## src/rtl/perf_counter_unit.sv

```systemverilog
`default_nettype none
// ============================================================================
// perf_counter_unit : pipeline performance counters with sticky halt freeze,
//                     wrap/saturate overflow flag and a registered read port.
// Revision 1.0
// ============================================================================
module perf_counter_unit #(
  parameter int NUM_BR        = 8,
  parameter int CNT_W         = 32,
  parameter int FLUSH_PENALTY = 2,
  parameter int SATURATE      = 0
) (
  input  logic              clk,
  input  logic              rst_n,
  input  logic [NUM_BR-1:0] ev_br,
  input  logic              ev_flush,
  input  logic              ev_stall_if,
  input  logic              ev_stall_ex,
  input  logic              ev_halt,
  input  logic              clr,
  input  logic              rd_en,
  input  logic [7:0]        rd_addr,
  output logic [CNT_W-1:0]  rd_data,
  output logic              rd_valid,
  output logic              halted,
  output logic              ovf
);

  localparam int               c_NUM_CNT = 6 + 2 * NUM_BR;
  localparam logic [CNT_W-1:0] c_ONE     = CNT_W'(1);
  localparam logic [CNT_W-1:0] c_PENALTY = CNT_W'(FLUSH_PENALTY);

  logic [CNT_W-1:0]     r_cnt    [c_NUM_CNT];
  logic [CNT_W-1:0]     w_next   [c_NUM_CNT];
  logic                 w_at_max [c_NUM_CNT];
  logic [c_NUM_CNT-1:0] w_inc;
  logic [CNT_W-1:0]     w_rd_mux;
  logic                 w_any_max;
  logic                 w_active;
  logic                 r_halted;
  logic                 r_ovf;
  logic [CNT_W-1:0]     r_rd_data;
  logic                 r_rd_valid;

  assign w_active = !clr && !r_halted && !ev_halt;

  // Bit 1 (instr) means "not stalled"; the flush decrement is resolved in g_instr.
  always_comb begin
    w_inc    = '0;
    w_inc[0] = 1'b1;
    w_inc[1] = !(ev_stall_if || ev_stall_ex);
    w_inc[2] = ev_stall_if;
    w_inc[3] = ev_stall_ex;
    w_inc[4] = |ev_br;
    w_inc[5] = (|ev_br) && ev_flush;
    for (int i = 0; i < NUM_BR; i++) begin
      w_inc[6 + 2 * i] = ev_br[i];
      w_inc[7 + 2 * i] = ev_br[i] && ev_flush;
    end
  end

  for (genvar k = 0; k < c_NUM_CNT; k++) begin : g_cnt
    if (k == 1) begin : g_instr
      always_comb begin
        w_next[k]   = r_cnt[k];
        w_at_max[k] = 1'b0;
        if (w_inc[k]) begin
          if (ev_flush) begin
            w_next[k] = (r_cnt[k] >= c_PENALTY) ? (r_cnt[k] - c_PENALTY) : '0;
          end else if (&r_cnt[k]) begin
            w_at_max[k] = 1'b1;
            w_next[k]   = (SATURATE != 0) ? r_cnt[k] : '0;
          end else begin
            w_next[k] = r_cnt[k] + c_ONE;
          end
        end
      end
    end else begin : g_event
      always_comb begin
        w_next[k]   = r_cnt[k];
        w_at_max[k] = 1'b0;
        if (w_inc[k]) begin
          if (&r_cnt[k]) begin
            w_at_max[k] = 1'b1;
            w_next[k]   = (SATURATE != 0) ? r_cnt[k] : '0;
          end else begin
            w_next[k] = r_cnt[k] + c_ONE;
          end
        end
      end
    end
  end

  always_comb begin
    w_any_max = 1'b0;
    w_rd_mux  = '0;
    for (int k = 0; k < c_NUM_CNT; k++) begin
      w_any_max = w_any_max | w_at_max[k];
      if (rd_addr == 8'(k)) begin
        w_rd_mux = r_cnt[k];
      end
    end
  end

  // Read port samples the pre-update values, so a read in the clr cycle sees old data.
  always_ff @(posedge clk or negedge rst_n) begin
    if (!rst_n) begin
      for (int k = 0; k < c_NUM_CNT; k++) begin
        r_cnt[k] <= '0;
      end
      r_halted   <= 1'b0;
      r_ovf      <= 1'b0;
      r_rd_data  <= '0;
      r_rd_valid <= 1'b0;
    end else begin
      r_rd_valid <= rd_en;
      if (rd_en) begin
        r_rd_data <= w_rd_mux;
      end
      if (clr) begin
        for (int k = 0; k < c_NUM_CNT; k++) begin
          r_cnt[k] <= '0;
        end
        r_halted <= 1'b0;
        r_ovf    <= 1'b0;
      end else begin
        if (ev_halt) begin
          r_halted <= 1'b1;
        end
        if (w_active) begin
          for (int k = 0; k < c_NUM_CNT; k++) begin
            r_cnt[k] <= w_next[k];
          end
          if (w_any_max) begin
            r_ovf <= 1'b1;
          end
        end
      end
    end
  end

  assign rd_data  = r_rd_data;
  assign rd_valid = r_rd_valid;
  assign halted   = r_halted;
  assign ovf      = r_ovf;

endmodule
`default_nettype wire

```

## config.mk

```make
export PLATFORM = ihp-sg13g2
export DESIGN_NAME = perf_counter_unit
export DESIGN_NICKNAME = d
export VERILOG_FILES = /design/src/rtl/perf_counter_unit.sv
export SDC_FILE = /design/constraint.sdc
export NUM_CORES = 2
export LEC_CHECK = 0
export BUFFER_PORTS_ARGS = -buffer_cell sg13g2_buf_1
export CORE_ASPECT_RATIO = 0.6
export CORE_MARGIN = 20
export CORE_UTILIZATION = 40
export DETAILED_ROUTE_END_ITERATION = 10
export PLACE_DENSITY = 0.68
export SETUP_SLACK_MARGIN = 0.02
export SKIP_LAST_GASP = 1
export SYNTH_ARGS = -nofsm -noshare
export SYNTH_HDL_FRONTEND = slang
export SYNTH_SLANG_ARGS = --single-unit
```

## constraint.sdc

```tcl
create_clock -name clk -period 1.93 [get_ports clk]
set_input_delay 0.2895 -clock clk [delete_from_list [all_inputs] [get_ports clk]]
set_output_delay 0.2895 -clock clk [all_outputs]
set_load 0.1 [all_outputs]
```

Word level (Yosys, flattened, before mapping)

Cells that the tools add are included.

Register bits after elaboration: 739
Latch bits: 0
RAM bits: 0
Bits in read-only memories: 0
Bits of input ports: 24
Output and inout port bits: 35
Logic and storage cells: 295
Memories kept: 0

Add/sub/neg operators: 23
$mul: 0
Div/mod/pow operators: 0
Order comparisons: 1
Equality and inequality tests: 22
Shift-type cells: 0
Muxes and demuxes: 118
Bitwise operators: 21
Reduce and logical (&&, ||, !) cells: 84

Operators with widths:

| operator                                                                | count |
|---|---|
| 32-bit two-way mux                                                      | 67 |
| 704-bit two-way mux                                                     | 2 |
| 32-bit by 1-bit adder with 32-bit output (second input constant)        | 22 |
| 32-bit AND reduction                                                    | 22 |
| 8-bit by 4-bit equality test with 1-bit output (second input constant)  | 8 |
| 1-bit two-way mux                                                       | 49 |
| 8-bit by 5-bit equality test with 1-bit output (second input constant)  | 6 |
| 2-bit nonzero test                                                      | 23 |
| 2-bit AND reduction                                                     | 22 |
| 8-bit by 3-bit equality test with 1-bit output (second input constant)  | 4 |
| 32-bit by 2-bit >= comparator with 1-bit output (second input constant) | 1 |
| 32-bit by 2-bit subtractor with 32-bit output (second input constant)   | 1 |
| 1-bit bitwise OR                                                        | 21 |
| 8-bit by 2-bit equality test with 1-bit output (second input constant)  | 2 |
| 1-bit logical AND                                                       | 11 |
| 8-bit by 1-bit equality test with 1-bit output (second input constant)  | 1 |
| 8-bit zero test                                                         | 1 |
| 8-bit OR reduction                                                      | 1 |
| 1-bit zero test                                                         | 3 |
| 2-bit inequality test (second input constant)                           | 1 |
| 1-bit logical OR                                                        | 1 |

Logic depth before layout (Yosys ltp)

Depth after elaboration: 28
Gate-level depth with buffers: 13
Mapped depth without buffers: 7

Least setup slack after synthesis

Ideal clock, no wire load.

Path kind: reg-to-reg
From: reg r_halted (netlist: halted)
To: reg r_cnt[54] in the netlist's numbering
Setup time: 122 ps
Data arrival time: 1641 ps
Data required time: 1808 ps
Path slack: 167 ps
Stages on the path, launching flop included: 13
Path buffers: 5
Period minus slack after synthesis: 1763 ps
Cells stage by stage: dfrbpq_1 > or2_1 > buf_4 > buf_8 > nor3_1 > buf_1 > and3_1 > buf_2 > and3_1 > buf_1 > nand3_1 > xor2_1 > nor2_1

Longest elaborated chain between the ends: 5

RTL lines:

| element                              | RTL line | RTL |
|---|---|---|
| start, declared                      | 40       | `logic r_halted;` |
| start signal, assigned               | 111      | `r_halted <= 1'b0;` |
| start signal, assigned               | 124      | `r_halted <= 1'b0;` |
| start signal, assigned               | 128      | `r_halted <= 1'b1;` |
| 1-bit zero test                      | 45       | `assign w_active = !clr && !r_halted && !ev_halt;` |
| 1-bit logical AND (2 in series)      | 45       |  |
| 2-bit nonzero test (no source line)  | -        |  |
| 2-bit AND reduction (no source line) | -        |  |
| end signal, assigned by index        | 132      | `r_cnt[k] <= w_next[k];` |
| end, declared                        | 33       | `logic [CNT_W-1:0] r_cnt [c_NUM_CNT];` |

Every way passes these cells.
A chain may end at the register's enable or synchronous reset.

Final worst setup path

From: reg r_cnt[72] in the netlist's numbering
To: reg r_cnt[90] in the netlist's numbering

Longest elaborated chain between the ends: 5
Elaborated cells between the ends (all ways): 6
Classes of those cells: add/sub: 1; mux: 4; reduce/logical: 1

RTL lines:

| element                                                                                 | RTL line | RTL |
|---|---|---|
| 32-bit by 1-bit adder with 32-bit output / 32-bit AND reduction (equally long branches) | 87, 83   |  |
| 32-bit two-way mux *                                                                    | 83       | `if (&r_cnt[k]) begin` |
| 32-bit two-way mux *                                                                    | 82       | `if (w_inc[k]) begin` |
| 704-bit two-way mux *                                                                   | 130      | `if (w_active) begin` |
| 704-bit two-way mux *                                                                   | 120      | `if (clr) begin` |

Every way passes the cells marked *; elsewhere a longest branch is shown, timed or not. The select of a mux whose other input is x is not followed.

==> impl_metrics.json <==
{
  "drive_gt1_frac": 0.0755,
  "route.vias.total": 38099,
  "cellPowerDensity_nw_per_um2": 433,
  "pwr-share-clk": 0.366,
  "gp_congestion": 0.621,
  "pwr-share-seq": 0.579,
  "crit_arrival_ns": 2.12,
  "hold_violations": 0,
  "synth_nets": 5081,
  "critical_path_required_ns": 2.16,
  "nWellTaps": 0,
  "dp_hpwl_um": 198000,
  "holdCritPathClass": "input pin to asynchronous set/reset pin",
  "hold_buffers": 0,
  "cp_max_fo": 6,
  "syn_area_um2": 77600,
  "grt_max_degree": 17,
  "outcome": "finished, violations left",
  "critPathKind": "flop to flop",
  "grt_setup_unrepaired": "true",
  "fanout_violations": 1,
  "drc": 0,
  "fin_tns_setup_ns": 0,
  "max_freq_mhz": 529,
  "synth_cell_types": 35,
  "dp.cells": 5162,
  "power.switching_mw": 6.54,
  "final_nets": 5304,
  "fin_crit_ns": 1.89,
  "rows": 89,
  "die-height_um": 381,
  "clkSinkCount": 739,
  "p_leak_nw": 7110,
  "synth_flop_cell": "dfrbpq_1",
  "cts.path.max_buffers": 3,
  "start_util": 0.406,
  "postRouteWirelength_um": 239000,
  "tritoncts": "done",
  "crit_path_start_kind": "flop",
  "final_antenna_net_count": 0,
  "comb_power_share": 0.055,
  "ys_ff_latch": 739,
  "cap_violations": 0,
  "die-area_um2": 232000,
  "period_share": 0.980,
  "first_pass_iters": 5,
  "pin_count": 59,
  "max_slew_margin": 0.747,
  "antenna_found_initial": 5,
  "yosys_warnings": 1,
  "clkLatencyLatePin_ns": 0.36,
  "setup_viol": 0,
  "cts_buffers": 110,
  "grt_pass1_wl_um": 327000,
  "worst_slew_pin_slew_ns": 0.633,
  "seq_area_frac_synth": 0.466,
  "sw_frac_of_total": 0.178,
  "p_int_mw": 30.2,
  "htreeDepth": 4,
  "syn_inst": 5057,
  "finalPower_mw": 36.7,
  "clkTransAtPathRegs_ns": 0.03,
  "ir_worst_vdd_mv": 42.5,
  "clock_skew_ns": 0.0196,
  "port_buffers": 58,
  "via_per_inst": 7.21,
  "final_max_slew_viol_count": 0,
  "endpoint_kind": "flop",
  "dp_slack_ns": -0.120,
  "routedWlPerCell_um": 45.2,
  "cts-root-buf": "buf_16",
  "die_width_um": 609,
  "violations": "fanout limit",
  "avgSynthCellArea_um2": 15.3,
  "coreArea_um2": 191000,
  "timing.final.ws_setup_ns": 0.0393,
  "stdcell_count": 5283,
  "overflow": 0,
  "grtUsageTotal": 0.129,
  "drtIter0Drc": 3236,
  "grt_pass1_vias": 37287,
  "area_delta_synth_final_pct": 9.15
}
==> cell usage after synthesis, types with 12 or more instances <==
library cell	instances	share of area
xor2_1	373	0.070
a22oi_1	352	0.049
nand3_1	229	0.027
o21ai_1	71	0.0083
nor4_1	45	0.0063
nand2b_1	20	0.0023
nor3_1	122	0.014
or2_1	33	0.0039
xnor2_1	277	0.052
buf_2	148	0.017
a21oi_1	97	0.011
nand4_1	240	0.034
nor4_2	12	0.0034
and2_1	89	0.010
nor2b_1	24	0.0028
and3_1	39	0.0064
dfrbpq_1	739	0.47
and4_1	75	0.014
nand2_1	306	0.029
buf_1	707	0.066
inv_1	117	0.0082
buf_4	13	0.0024
nor2_1	857	0.080
==> sequential cells by signal (all words and copies together) (netlist names) <==
register	count
r_cnt	704
rd_data	32
halted	1
rd_valid	1
ovf	1
==> what timing repair did <==
item,CTS,global route
setup buffers,2,4
endpoints found under the setup margin,11,51
gates resized for setup,2,22
cloned,0,0
pin swaps,1,7
==> critical path, stage by stage, from the launching register on <==
cell and delay (ns):
dfrbpq_1 0.21, nand3_1 0.18, nor3_1 0.17, buf_1 0.19
nand4_1 0.27, buf_2 0.17, or2_1 0.24, nor3_1 0.15
xnor2_1 0.12, nor2_1 0.04
==> logic make-up (layout without fill, tap and decap cells) <==
logic type                Yosys count  in the layout  synth area share
AOI/OAI and AO/OA                 539            539            0.0722
muxes                              10             10           0.00234
buffers and inverters             997           1222            0.0988
and+or+nand+nor                  2122           2122             0.239
xor gates and xnor gates          650            650             0.122
other                               0              1                 0
DFF                               739            739             0.466
==> cells in the final DEF, fill, tap and decap left out, types with 117 or more instances in the layout <==
cell type  count
nand3_1      229
buf_1        747
dfrbpq_1     738
xnor2_1      277
nor2_1       855
a22oi_1      352
inv_1        117
nand2_1      306
buf_2        119
xor2_1       373
nor3_1       120
nand4_1      240
==> layer usage <==
metal	up-vias	wire length, um	global-route usage
Metal1	17608	-	-
Metal2	17844	85800	0.236
Metal3	2263	127000	0.253
Metal4	384	16500	0.00698
Metal5	-	9430	0.0152
==> path summary, 6_finish.rpt <==
check	startpoint	to	slack, ns	depth (start not counted)
max in group asynchronous	rst_n	r_cnt[246]$_DFFE_PN0P_	0.65	6
worst max register to register	r_cnt[72]$_DFFE_PN0P_	r_cnt[90]$_DFFE_PN0P_	0.04	9
min in group clk	rd_data[15]$_DFFE_PN0P_	rd_data[15]$_DFFE_PN0P_	0.29	2
worst max-delay path	r_cnt[72]$_DFFE_PN0P_	r_cnt[90]$_DFFE_PN0P_	0.04	9
worst min register to register	rd_data[15]$_DFFE_PN0P_	rd_data[15]$_DFFE_PN0P_	0.29	2
worst min-delay path	rst_n	r_cnt[563]$_DFFE_PN0P_	0.24	2
==> through the flow <==
| stage | hold slack (ns) | area, um^2 | util |
|---|---|---|---|
| floorplan | 0.274 | 77600 | - |
| global placement | 0.286 | 79400 | 0.415 |
| detailed placement | 0.291 | 79400 | 0.415 |
| CTS | 0.139 | 84600 | 0.442 |
| global route | 0.171 | 84700 | 0.443 |
| finish | 0.235 | 84700 | 0.443 |
==> power groups by stage <==
stage | logic (mW) | clock network, mW | registers (mW)
4_1_cts | 1.97 | 13.3 | 21.3
3_3_place_gp | 1.92 | 0 | 21.4
2_1_floorplan | 1.09 | 0 | 21.4
3_5_place_dp | 1.96 | 0 | 21.4
5_1_grt | 2.16 | 13.8 | 21.3
6_report | 2.03 | 13.4 | 21.3
==> layout make-up <==
class                           instances  area, um^2
Sequential cell                       739       36200
Antenna cell                            1        5.44
Timing Repair Buffer                  991        8870
Clock buffer                          114        5170
Fill cell                           11274      106000
Multi-Input combinational cell       3321       33800
Inverter                              117         637
Power figures use the tool's default switching activity.
